==> config.mk <==
export PLATFORM = asap7
export DESIGN_NAME = stream_sweep_controller
export DESIGN_NICKNAME = d
export VERILOG_FILES = /design/src/rtl/stream_sweep_controller.sv
export SDC_FILE = /design/constraint.sdc
export NUM_CORES = 1
export LEC_CHECK = 0
export BUFFER_PORTS_ARGS = -buffer_cell BUFx2_ASAP7_75t_R
export CAP_MARGIN = 5
export CELL_PAD_IN_SITES_DETAIL_PLACEMENT = 1
export CELL_PAD_IN_SITES_GLOBAL_PLACEMENT = 1
export CORE_MARGIN = 2
export CORE_UTILIZATION = 37
export CORNER = WC
export CTS_CLUSTER_SIZE = 10
export DETAILED_ROUTE_END_ITERATION = 8
export HOLD_SLACK_MARGIN = 6.0
export PLACE_DENSITY = 0.85
export REMOVE_ABC_BUFFERS = 1
export SYNTH_ARGS = -nofsm -noshare
export SYNTH_HDL_FRONTEND = slang
export SYNTH_SLANG_ARGS = --single-unit
export TNS_END_PERCENT = 20
==> constraint.sdc <==
# times in ps, capacitances in fF
create_clock -name clk -period 490 [get_ports clk]
set_clock_uncertainty 10 [all_clocks]
set_input_delay 122.5 -clock clk [delete_from_list [all_inputs] [get_ports clk]]
set_output_delay 122.5 -clock clk [all_outputs]
set_load 5 [all_outputs]
==> src/rtl/stream_sweep_controller.sv <==
// rtl/stream_sweep_controller.sv - sequences one streaming pass of the LBM lattice through streaming_unit
//
// Walks every node (x,y) in raster order. For each of the 9 directions it
// reads the post-collision value from the source bank and writes it to the
// streamed destination reported by the combinational streaming_unit.
//
// Ports:
//   clk, rst_n          clock, asynchronous active-low reset
//   start, abort        begin a pass (IDLE only) / cancel a running pass
//   busy, done          pass in progress / one-cycle completion pulse
//   x, y                current node coordinates to streaming_unit
//   write_addresses     9 streamed destinations, slice k = direction k, MSB = out of grid
//   rd_en/rd_addr/rd_dir/rd_data         source bank read, data one cycle after rd_en
//   wr_en/wr_addr/wr_dir/wr_data/wr_ready destination bank write handshake
//   node_count, skip_count               saturating per-pass statistics
module stream_sweep_controller #(
    parameter int GRID_DIM      = 256,
    parameter int SIDE_LENGTH   = 16,
    parameter int ADDRESS_WIDTH = $clog2(GRID_DIM) + 1,
    parameter int DATA_WIDTH    = 16,
    parameter int CNT_WIDTH     = 16
) (
    input  logic                            clk,
    input  logic                            rst_n,
    input  logic                            start,
    input  logic                            abort,
    output logic                            busy,
    output logic                            done,
    output logic signed [ADDRESS_WIDTH-1:0] x,
    output logic signed [ADDRESS_WIDTH-1:0] y,
    input  logic [9*ADDRESS_WIDTH-1:0]      write_addresses,
    output logic                            rd_en,
    output logic [ADDRESS_WIDTH-2:0]        rd_addr,
    output logic [3:0]                      rd_dir,
    input  logic [DATA_WIDTH-1:0]           rd_data,
    output logic                            wr_en,
    output logic [ADDRESS_WIDTH-2:0]        wr_addr,
    output logic [3:0]                      wr_dir,
    output logic [DATA_WIDTH-1:0]           wr_data,
    input  logic                            wr_ready,
    output logic [CNT_WIDTH-1:0]            node_count,
    output logic [CNT_WIDTH-1:0]            skip_count
);

    localparam int IDX_W = ADDRESS_WIDTH - 1;
    localparam logic [ADDRESS_WIDTH-1:0] COORD_LAST = ADDRESS_WIDTH'(SIDE_LENGTH - 1);
    localparam logic [ADDRESS_WIDTH-1:0] COORD_ONE  = ADDRESS_WIDTH'(1);
    localparam logic [ADDRESS_WIDTH-1:0] SIDE       = ADDRESS_WIDTH'(SIDE_LENGTH);
    localparam logic [3:0]               K_LAST     = 4'd8;
    localparam logic [CNT_WIDTH-1:0]     CNT_ONE    = CNT_WIDTH'(1);

    typedef enum logic [2:0] {
        IDLE  = 3'd0,
        READ  = 3'd1,
        CAPT  = 3'd2,
        WRITE = 3'd3,
        DONE  = 3'd4
    } state_t;

    state_t state, state_next;
    logic [3:0]               k;
    logic [ADDRESS_WIDTH-1:0] slice;
    logic                     oob;
    logic                     last_k;
    logic                     last_node;
    logic                     step;
    state_t                   adv_state;

    // Destination for the current direction; k never exceeds 8.
    always_comb begin
        slice = '0;
        for (int i = 0; i < 9; i++) begin
            if (k == 4'(i)) begin
                slice = write_addresses[i*ADDRESS_WIDTH +: ADDRESS_WIDTH];
            end
        end
    end

    assign oob       = slice[ADDRESS_WIDTH-1];
    assign last_k    = (k == K_LAST);
    assign last_node = last_k && (x == COORD_LAST) && (y == COORD_LAST);

    // One direction finished this cycle (skipped, or its write handshaked).
    // abort suppresses it so an aborted write is never counted.
    assign step      = !abort && (((state == READ) && oob) || ((state == WRITE) && wr_ready));
    assign adv_state = last_node ? DONE : READ;

    // State register
    always_ff @(posedge clk or negedge rst_n) begin
        if (!rst_n) begin
            state <= IDLE;
        end else begin
            state <= state_next;
        end
    end

    // Next-state logic
    always_comb begin
        state_next = state;
        case (state)
            IDLE:    if (start) state_next = READ;
            READ:    if (abort) state_next = IDLE;
                     else if (oob) state_next = adv_state;
                     else state_next = CAPT;
            CAPT:    if (abort) state_next = IDLE;
                     else state_next = WRITE;
            WRITE:   if (abort) state_next = IDLE;
                     else if (wr_ready) state_next = adv_state;
            DONE:    state_next = IDLE;
            default: state_next = IDLE;
        endcase
    end

    // Output logic; strobes drop combinationally on abort
    always_comb begin
        busy    = (state == READ) || (state == CAPT) || (state == WRITE);
        done    = (state == DONE);
        rd_en   = (state == READ) && !oob && !abort;
        wr_en   = (state == WRITE) && !abort;
        rd_addr = IDX_W'(y * SIDE + x);
        rd_dir  = k;
    end

    // Datapath: node walk, write staging and statistics
    always_ff @(posedge clk or negedge rst_n) begin
        if (!rst_n) begin
            x          <= '0;
            y          <= '0;
            k          <= '0;
            wr_addr    <= '0;
            wr_dir     <= '0;
            wr_data    <= '0;
            node_count <= '0;
            skip_count <= '0;
        end else begin
            case (state)
                IDLE: begin
                    if (start) begin
                        x          <= '0;
                        y          <= '0;
                        k          <= '0;
                        node_count <= '0;
                        skip_count <= '0;
                    end
                end
                CAPT: begin
                    if (!abort) begin
                        wr_data <= rd_data;
                        wr_addr <= slice[IDX_W-1:0];
                        wr_dir  <= k;
                    end
                end
                DONE: begin
                    x <= '0;
                    y <= '0;
                    k <= '0;
                end
                default: ;
            endcase

            if (step && (state == READ) && (skip_count != '1)) begin
                skip_count <= skip_count + CNT_ONE;
            end

            if (step) begin
                if (!last_k) begin
                    k <= k + 4'd1;
                end else begin
                    k <= '0;
                    if (node_count != '1) begin
                        node_count <= node_count + CNT_ONE;
                    end
                    // The final node leaves x/y in place; DONE clears them.
                    if (!last_node) begin
                        if (x == COORD_LAST) begin
                            x <= '0;
                            y <= y + COORD_ONE;
                        end else begin
                            x <= x + COORD_ONE;
                        end
                    end
                end
            end
        end
    end

endmodule

==> results of run 1 <==
[repair_timing]
action,4_1_cts,5_1_grt
endpoints found under the setup margin,68,84
cloned,0,3
pin swaps,26,6
gates resized for setup,40,40
setup buffers,23,3
[layout by cell type (no fill, tap or decap), types with 6 or more instances in the layout]
master / n
DFFASRHQNx1: 85
OR3x1: 29
AO21x1: 52
BUFx3: 35
AOI21x1: 6
OA21x2: 18
AND2x2: 49
OA211x2: 31
TIEHIx1: 85
BUFx6f: 23
OR5x1: 15
NAND2x1: 13
BUFx4: 10
AO222x2: 7
BUFx2: 273
INVx1: 91
NOR2x1: 35
AO221x1: 18
OR4x1: 9
AND3x1: 22
AO22x1: 9
OR2x2: 10
AND4x1: 33
[worst max path at each step]
stage / depth (start not counted) / slack [ps] / to / start
floorplan: 5 / -175 / rd_en / rd_dir[0]
global route: 6 / -169 / rd_en / rd_dir[0]
global placement: 7 / -58 / rd_en / write_addresses[62]
detailed placement: 7 / -65 / rd_en / write_addresses[62]
finish: 6 / -150 / rd_en / rd_dir[0]
CTS: 6 / -147 / rd_en / rd_dir[0]
[routing by layer]
layer / GRT usage, % / share of wire, %
M2: 17.4 / 32
M5: 4.15 / 7.9
M7: 0 / 0
M4: 2.58 / 9.3
M3: 19.7 / 51
M6: 0 / 0
[power groups by stage]
| stage | combinational, uW | clock, uW | sequential (uW) |
|---|---|---|---|
| 3_5_place_dp | 362 | 0 | 178 |
| 6_report | 401 | 99.7 | 173 |
| 3_3_place_gp | 358 | 0 | 177 |
| 2_1_floorplan | 231 | 0 | 181 |
| 4_1_cts | 387 | 101 | 173 |
| 5_1_grt | 417 | 107 | 175 |
[cell type report]
class	instances	area (um^2)	area share [%]
inverters	98	4.43	3.76
well taps	110	3.21	2.72
clock inverters	7	1.12	0.952
tie cells	85	3.72	3.15
multi-input cells	420	45.5	38.6
flip-flops and latches	85	32.2	27.3
clock buffers	9	0.919	0.779
repair buffers	335	26.8	22.7
[flip-flops by register name, indices dropped and copies added, names as in the netlist]
signal / cells
node_count: 16
rd_dir: 4
skip_count: 16
state: 3
wr_addr: 8
wr_data: 16
wr_dir: 4
x: 9
y: 9
[stage by stage]
step | setup TNS, ps | cell area, um^2
CTS | -2210 | 117
detailed placement | -1513 | 112
finish | -2697 | 118
floorplan | -7736 | 85.4
global route | -3439 | 118
global placement | -1144 | 112
[worst max-delay path, stage by stage (launching register included)]
cell and delay (ps):
DFFASRHQNx1 128, BUFx2 50, AND4x1 34, OA21x2 44, OR5x1 83, NOR2x1 28
BUFx3 42
[cell families after synthesis]
logic type	count (synthesis)	share of synthesized area, %
xor+xnor	5	0.937
buf+inv	144	9.46
simple gates	236	26.2
fa+ha+maj	2	0.477
other cells	1	0.0511
compound gates	177	25.2
flops	85	37.7
==> summary.txt, run 1 <==
Power and ir drop
  • Switching Fraction: 45.4%
  • Clock share of power: between 10% and 20%
  • Seq pwr share: 25.7%
  • PD cells: 5710 mW/mm^2
  • Combinational Power Share: 59.5%
  • P_sw: 306 uW
  • P_int: 367 uW
  • Total power: just under 700 uW
  • LEAKAGE: about 1.5 uW
  • VDD IR max: 0.00204 V

Detailed routing
  • Via/cell ratio: 7.14
  • DR vias: 8201
  • Pre-antenna DRT Iters: 4
  • DR WL M3: between 1000 and 1500 um
  • WL M4: 266 um
  • Routed len/inst: about 2.5 um
  • DRT M2 WL: 919 um
  • Total Wirelength: 2880 um
  • Drt initial violations: 160
  • ANT nets after route: 0
  • # DRC: 0

Floorplanning
  • Initial Utilization: 38.1%
  • DIE AREA: 369 um^2
  • Die Width: 19.2 um
  • Core Region: 225 um^2
  • Die extent in y: 19.2 um
  • Site Rows: 55
  • # IOs: roughly 200

Synth
  • Async set-or-reset flop fraction in the synthesized netlist: 100%
  • Yosys Warn Count: 1
  • Synth Flop Type: DFFASRHQNx1
  • Most numerous cell in the Yosys netlist: INVx1
  • Top-area cell type share of the netlist area: between 30% and 40%
  • Seq/Total Area, Yosys: 37.7%
  • Avg Cell Area, Syn: 0.132 um^2
  • Flops & latches, synth: 85
  • Top post-synthesis cells by area: DFFASRHQNx1, AO21x1, AND2x2, INVx1, OA211x2
  • Gate Count Post-Synth: 650
  • Area of the mapped netlist: 85.5 um^2
  • Synth area leader: DFFASRHQNx1
  • Post-synth top cells: INVx1, DFFASRHQNx1, AO21x1, AND2x2, BUFx2
  • Cell variety after synth: between 40 and 50

Job
  • Number of max-cap violations: 0

GRT
  • First-pass GRT wire length: 4260 um
  • Largest net degree at the start of global routing: 34
  • GRT Residual Overflow: 0
  • Vias in the first global route: 8001
  • Total GRT Usage: a little under a tenth

Clock network
  • CTS clk-pin slew, worst paths: between 40 and 50 ps
  • CTS Hold Bufs: 0
  • CTS Buffer Depth: 2
  • Clock root buffer: BUFx4
  • CTS tree: built
  • Sink Count: 85
  • TritonCTS Buffers: 9
  • Latest clock arrival within the worst-skew pair: 97 ps
  • CTS H-tree lvls: 3

Place
  • Detailed placer's ending HPWL: 2230 um
  • Port buffer count: 195
  • GPL Wtd Cong: 0.572
  • Cell count after placement: 1104
  • Dpl ws: -64.5 ps

Worst setup path
  • Required time of the worst setup path: approximately 360 ps
  • Setup Crit Path Kind: reg2out
  • FF-to-FF End: state[1]
  • Reg2reg path depth: 15
  • R2R Path Start: rd_dir[2]
  • Crit path DAT: around 510 ps
  • CP Max Fanout: 6
  • CP startpoint kind: flop
  • FF-to-FF setup slack: -145 ps
  • CP endpoint kind: output pin

Final layout
  • Diode count: 0
  • Filler cell count: 1674
  • Area grow syn2layout: 37.8%
  • Final #Nets: 1138
  • Finished Layout Cells: 1149
  • Fraction of layout cells with a size suffix above 1: 48.4%
  • Final core utilization: 52.5%

STA
  • Final hold violations: 0
  • Final Cycle Share: 131%
  • Minimum clock period after layout: approximately 640 ps
  • WHS: 27.4 ps
  • Slew Limit Fails: 0
  • Tightest Pin Transition: ~110 ps
  • RSZ-0062 raised after global routing: true
  • Slew margin rel.: ~65%
  • PnR worst setup slack: -150 ps
  • Setup violators final: 63
  • Fmax: 1.56 GHz

Run status
  • Outcome: complete, but fails checks
  • Failing checks: setup timing

Min path
  • Hold Crit Class: in2async
No activity file was read; power rests on OpenSTA's default activity.
==> inputs of run 2 (changes only) <==
--- a/config.mk
+++ b/config.mk
@@ -7,15 +7,14 @@
 export LEC_CHECK = 0
 export BUFFER_PORTS_ARGS = -buffer_cell BUFx2_ASAP7_75t_R
 export CAP_MARGIN = 5
-export CELL_PAD_IN_SITES_DETAIL_PLACEMENT = 1
-export CELL_PAD_IN_SITES_GLOBAL_PLACEMENT = 1
+export CORE_ASPECT_RATIO = 1.25
 export CORE_MARGIN = 2
-export CORE_UTILIZATION = 37
+export CORE_UTILIZATION = 49
 export CORNER = WC
 export CTS_CLUSTER_SIZE = 10
 export DETAILED_ROUTE_END_ITERATION = 8
 export HOLD_SLACK_MARGIN = 6.0
-export PLACE_DENSITY = 0.85
+export PLACE_DENSITY = 0.87
 export REMOVE_ABC_BUFFERS = 1
 export SYNTH_ARGS = -nofsm -noshare
 export SYNTH_HDL_FRONTEND = slang
==> constraint.sdc (replaced) <==
# times in ps, capacitances in fF
create_clock -name clk -period 540 [get_ports clk]
set_clock_uncertainty 10 [all_clocks]
set_input_delay 135 -clock clk [delete_from_list [all_inputs] [get_ports clk]]
set_output_delay 135 -clock clk [all_outputs]
set_load 5 [all_outputs]
==> summary.txt, run 2 (synthesis gave the netlist of run 1 again) <==
Place
  • Dpl ws: -38.5 ps
  • Placed instance area: 109 um^2
  • Cell count after placement: 1062
  • Port buffer count: 195
  • Detailed placer's ending HPWL: 1980 um
  • GPL Wtd Cong: 0.599

STA
  • Slew margin rel.: 47.9%
  • Final hold violations: 0
  • Fmax: roughly 1.5 GHz
  • Slew Limit Fails: 0
  • Tightest Pin Transition: 167 ps
  • Setup TNS Final: -680 ps
  • PnR worst setup slack: -117 ps
  • Final Cycle Share: 122%
  • Minimum clock period after layout: 657 ps
  • RSZ-0062 raised after global routing: true
  • Setup violators final: 37

Clock network
  • CTS clk-pin slew, worst paths: 40 ps
  • CTS Buffer Depth: 2
  • CTS Hold Bufs: 0
  • Clock root buffer: BUFx4
  • CTS H-tree lvls: 3
  • Sink Count: 85
  • TritonCTS Buffers: 9
  • Latest clock arrival within the worst-skew pair: 96 ps
  • CTS tree: built

Detailed routing
  • Pre-antenna DRT Iters: 6
  • Via/cell ratio: about 7.2
  • Total Wirelength: 2490 um
  • ANT nets after route: 0
  • Routed len/inst: 2.27 um
  • Drt initial violations: 262
  • # DRC: 0
  • DR vias: 7873

Final layout
  • Fraction of layout cells with a size suffix above 1: 45.5%
  • Regs by FF count: node_count: 16 flops, skip_count: 16 flops, wr_data: 16 flops
  • Final #Nets: about 1.1k
  • Area grow syn2layout: 31.7%
  • Finished Layout Cells: 1098
  • Most frequent cells in the layout: BUFx2, INVx1, DFFASRHQNx1, TIEHIx1, AO21x1
  • Design area: 113 um^2
  • Diode count: 0
  • Commonest non-fill, non-tap cell in the layout: BUFx2

GRT
  • Largest net degree at the start of global routing: 43
  • Vias in the first global route: 7291
  • First-pass GRT wire length: 3700 um
  • Total GRT Usage: about a tenth
  • GRT Residual Overflow: 0

Run status
  • Outcome: complete, but fails checks
  • Failing checks: setup timing

Worst setup path
  • Crit path DAT: 512 ps
  • CP endpoint kind: output pin
  • CP Max Fanout: 4
  • Required time of the worst setup path: 395 ps
  • Setup Crit Path Kind: reg2out
  • CP startpoint kind: flop

Floorplanning
  • Site Rows: 54
  • DIE AREA: around 300 um^2
  • Die Width: between 15 and 20 um
  • Core Region: between 150 and 200 um^2
  • Initial Utilization: 50.1%
  • Die extent in y: 18.8 um
  • # IOs: 196

Power and ir drop
  • VDD IR max: 0.00186 V
  • PD cells: 5260 mW/mm^2
  • LEAKAGE: 1.38 uW

Min path
  • Hold Crit Class: in2async

Job
  • Number of max-cap violations: 0
run 2: cell types whose count changed in the layout (fill, tap and decap cells not counted), moves of 4 or more:
| cell | delta |
|---|---|
| INVx4 | -4 |
| BUFx2 | -11 |
| BUFx3 | -18 |
| BUFx6f | -15 |
run 2: layout make-up:
| type | instances | area [um^2] |
|---|---|---|
| fillers | 900 | 58.2 |
| multi-input cells | 420 | 45.5 |
| clock inverters | 1 | 0.117 |
| inverters | 98 | 4.36 |
| clock buffers | 14 | 1.78 |
| tie cells | 85 | 3.72 |
| repair buffers | 287 | 21.8 |
| well taps | 108 | 3.15 |
| flip-flops and latches | 85 | 32.2 |
run 2: path summary, 6_finish.rpt:
check                                  from            end  slack, ps  depth (start not counted)
min in group clk                      start       state[0]         74                          3
worst min-delay path                  rst_n  skip_count[7]         49                          1
worst max register to register    rd_dir[0]           x[4]        -30                          9
worst min register to register  wr_data[11]    wr_data[11]         93                          2
max in group asynchronous             rst_n  node_count[9]        318                          2
worst max-delay path              rd_dir[0]          rd_en       -117                          7
run 2: power by group:
group / internal [uW] / total [uW] / switching [uW]
sequential: 145 / 158 / 12.3
clock: 49.0 / 99.6 / 50.5
combinational: 139 / 335 / 195
total: 333 / 593 / 258
run 2: critical path: stages (launching register included):
cell and delay (ps):
DFFASRHQNx1 117, BUFx2 45, AND2x2 29, AO22x2 40
AO22x2 42, OR5x1 74, NOR2x1 27, BUFx3 42
run 2: metrics by stage:
step | hold WS (ps) | utilization (%) | power [uW]
CTS | 51.2 | 65.6 | 585
global placement | 91.5 | 63.5 | 473
global route | 46.5 | 65.9 | 613
floorplan | 82.5 | - | 373
detailed placement | 92.2 | 63.5 | 476
finish | 48.7 | 65.9 | 593
run 2: per-layer routing:
layer | track usage, % | up-vias | share of wire [%] | wire length, um
M7 | 0.135 | - | 0.12 | 3
M6 | 0 | 2 | 0 | 0
M5 | 3.72 | 2 | 7.3 | 181
M4 | 5.23 | 152 | 15 | 366
M3 | 21.0 | 650 | 49 | 1230
M2 | 17.6 | 4146 | 28 | 705
M1 | - | 2921 | - | -
run 2: what timing repair did:
item                                    CTS  global route
setup buffers                            14             5
gates cloned                              1             2
endpoints found under the setup margin   28            58
pin swaps                                26             8
gates resized for setup                  19            11
==> inputs of run 3 (changes only) <==
--- a/config.mk
+++ b/config.mk
@@ -7,14 +7,16 @@
 export LEC_CHECK = 0
 export BUFFER_PORTS_ARGS = -buffer_cell BUFx2_ASAP7_75t_R
 export CAP_MARGIN = 5
+export CELL_PAD_IN_SITES_DETAIL_PLACEMENT = 2
+export CELL_PAD_IN_SITES_GLOBAL_PLACEMENT = 2
 export CORE_ASPECT_RATIO = 1.25
 export CORE_MARGIN = 2
-export CORE_UTILIZATION = 49
+export CORE_UTILIZATION = 30
 export CORNER = WC
 export CTS_CLUSTER_SIZE = 10
 export DETAILED_ROUTE_END_ITERATION = 8
 export HOLD_SLACK_MARGIN = 6.0
-export PLACE_DENSITY = 0.87
+export PLACE_DENSITY = 0.85
 export REMOVE_ABC_BUFFERS = 1
 export SYNTH_ARGS = -nofsm -noshare
 export SYNTH_HDL_FRONTEND = slang
==> summary.txt, run 3 (synthesis gave the netlist of run 1 again) <==
Floorplanning
  • Die extent in y: 22.9 um
  • Initial Utilization: a little under a third
  • Site Rows: 69
  • Die Width: ~19 um
  • # IOs: 196
  • DIE AREA: 437 um^2
  • Core Region: ~280 um^2

Place
  • Dpl ws: -36.0 ps
  • Detailed placer's ending HPWL: 2360 um
  • Port buffer count: 195
  • GPL Wtd Cong: 0.567

STA
  • RSZ-0062 raised after global routing: true
  • Slew Limit Fails: 0
  • Final Cycle Share: 121%
  • PnR worst setup slack: -112 ps
  • Tightest Pin Transition: 209 ps
  • WHS: 64.3 ps
  • Setup violators final: 40
  • Minimum clock period after layout: roughly 650 ps
  • Final hold violations: 0
  • Fmax: 1.53 GHz
  • Slew margin rel.: around a third

GRT
  • Vias in the first global route: 7825
  • Largest net degree at the start of global routing: 53
  • First-pass GRT wire length: 4470 um
  • GRT Residual Overflow: 0
  • Total GRT Usage: 8.11%

Worst setup path
  • R2R Path Start: rd_dir[2]
  • FF-to-FF End: x[3]
  • Crit path DAT: 507 ps
  • CP endpoint kind: output pin
  • FF-to-FF setup slack: -51 ps
  • CP startpoint kind: flop
  • Reg2reg path depth: 10
  • CP Max Fanout: 5
  • Required time of the worst setup path: 395 ps
  • Setup Crit Path Kind: reg2out

Final layout
  • Seq. cell area: 32.2 um^2
  • Most frequent cells in the layout: BUFx2, INVx1, DFFASRHQNx1, TIEHIx1, AO21x1
  • Fraction of layout cells with a size suffix above 1: between 40% and 50%
  • Regs by FF count: node_count: 16 flops, skip_count: 16 flops, wr_data: 16 flops
  • Final #Nets: 1090
  • Area of the multi-input gates: 45.7 um^2
  • Commonest non-fill, non-tap cell in the layout: BUFx2
  • Diode count: 0
  • Filler cell count: 1844
  • Area grow syn2layout: 33.2%

Detailed routing
  • Routed len/inst: 2.66 um
  • Drt initial violations: 183
  • Total Wirelength: 3000 um
  • DR WL M3: 1540 um
  • DR vias: 7857
  • ANT nets after route: 0
  • Via/cell ratio: 6.96
  • # DRC: 0
  • WL M4: 302 um
  • DRT M2 WL: 973 um
  • Pre-antenna DRT Iters: 4

Power and ir drop
  • Switching Fraction: about 44%
  • P_int: 333 uW
  • VDD IR max: 0.00136 V
  • PD cells: roughly 5300 mW/mm^2
  • Combinational Power Share: 57.7%
  • Seq pwr share: 26.1%
  • P_sw: 267 uW
  • LEAKAGE: 1.39 uW
  • Clock share of power: 16.2%

Min path
  • Hold Crit Class: in2async

Clock network
  • CTS tree: built
  • CTS clk-pin slew, worst paths: between 30 and 40 ps
  • CTS Hold Bufs: 0
  • CTS H-tree lvls: 3
  • Clock root buffer: BUFx4
  • CTS Buffer Depth: 2
  • Latest clock arrival within the worst-skew pair: 98 ps
  • Sink Count: 85
  • TritonCTS Buffers: 9

Job
  • Number of max-cap violations: 0

Run status
  • Outcome: complete, but fails checks
  • Failing checks: setup timing
==> run 3: worst max-delay path, stage by stage (launching register included) <==
cell and delay (ps):
DFFASRHQNx1 123, BUFx3 45, INVx2 15, AND2x4 32, AO22x2 44, OR5x1 82
NOR2x1 26, BUFx3 42
==> run 3: power by group through the flow <==
stage,logic [uW],clock network (uW),registers [uW]
detailed placement,320,0,164
finish,347,97.4,157
floorplan,209,0,164
global placement,316,0,163
global route,363,104,158
CTS,340,99.0,158
==> run 3: cell type report <==
cell class / instances / share of cell area (%)
Clock buffer: 14 / 1.47
Inverter: 98 / 3.85
Multi-Input combinational cell: 420 / 40.1
Tap cell: 138 / 3.53
Clock inverter: 2 / 0.128
Sequential cell: 85 / 28.3
Tie cell: 85 / 3.26
Timing Repair Buffer: 287 / 19.3
==> run 3: routing by layer <==
metal | part of all wire (%) | GRT usage (%)
M5 | 6.2 | 3.48
M2 | 32 | 14.6
M7 | 0 | 0
M4 | 10 | 3.76
M6 | 0 | 0
M3 | 51 | 17.5
==> run 3: how the worst max path moves through the flow <==
| stage | from | endpoint | slack (ps) |
|---|---|---|---|
| 3_3_place_gp | write_addresses[26] | rd_en | -30 |
| 2_1_floorplan | rd_dir[0] | rd_en | -138 |
| 6_report | rd_dir[2] | rd_en | -112 |
| 4_1_cts | rd_dir[0] | rd_en | -114 |
| 5_1_grt | rd_dir[0] | rd_en | -131 |
| 3_5_place_dp | write_addresses[53] | node_count[0] | -36 |
==> run 3: through the flow <==
stage / utilization, % / total power [uW] / instances / cell area (um^2) / TNS (ps)
floorplan: - / 373 / 688 / 85.4 / -4715
global placement: 39.0 / 479 / 1090 / 109 / -472
detailed placement: 39.0 / 484 / 1090 / 109 / -776
CTS: 40.4 / 597 / 1124 / 113 / -547
global route: 40.7 / 626 / 1129 / 114 / -1406
finish: 40.7 / 601 / 1129 / 114 / -1028
==> run 3: repair_timing <==
action                                  CTS  global route
endpoints found under the setup margin   48            55
pin swaps                                16            35
gates cloned                              2             0
gates resized for setup                  18            22
setup buffers                            17             5
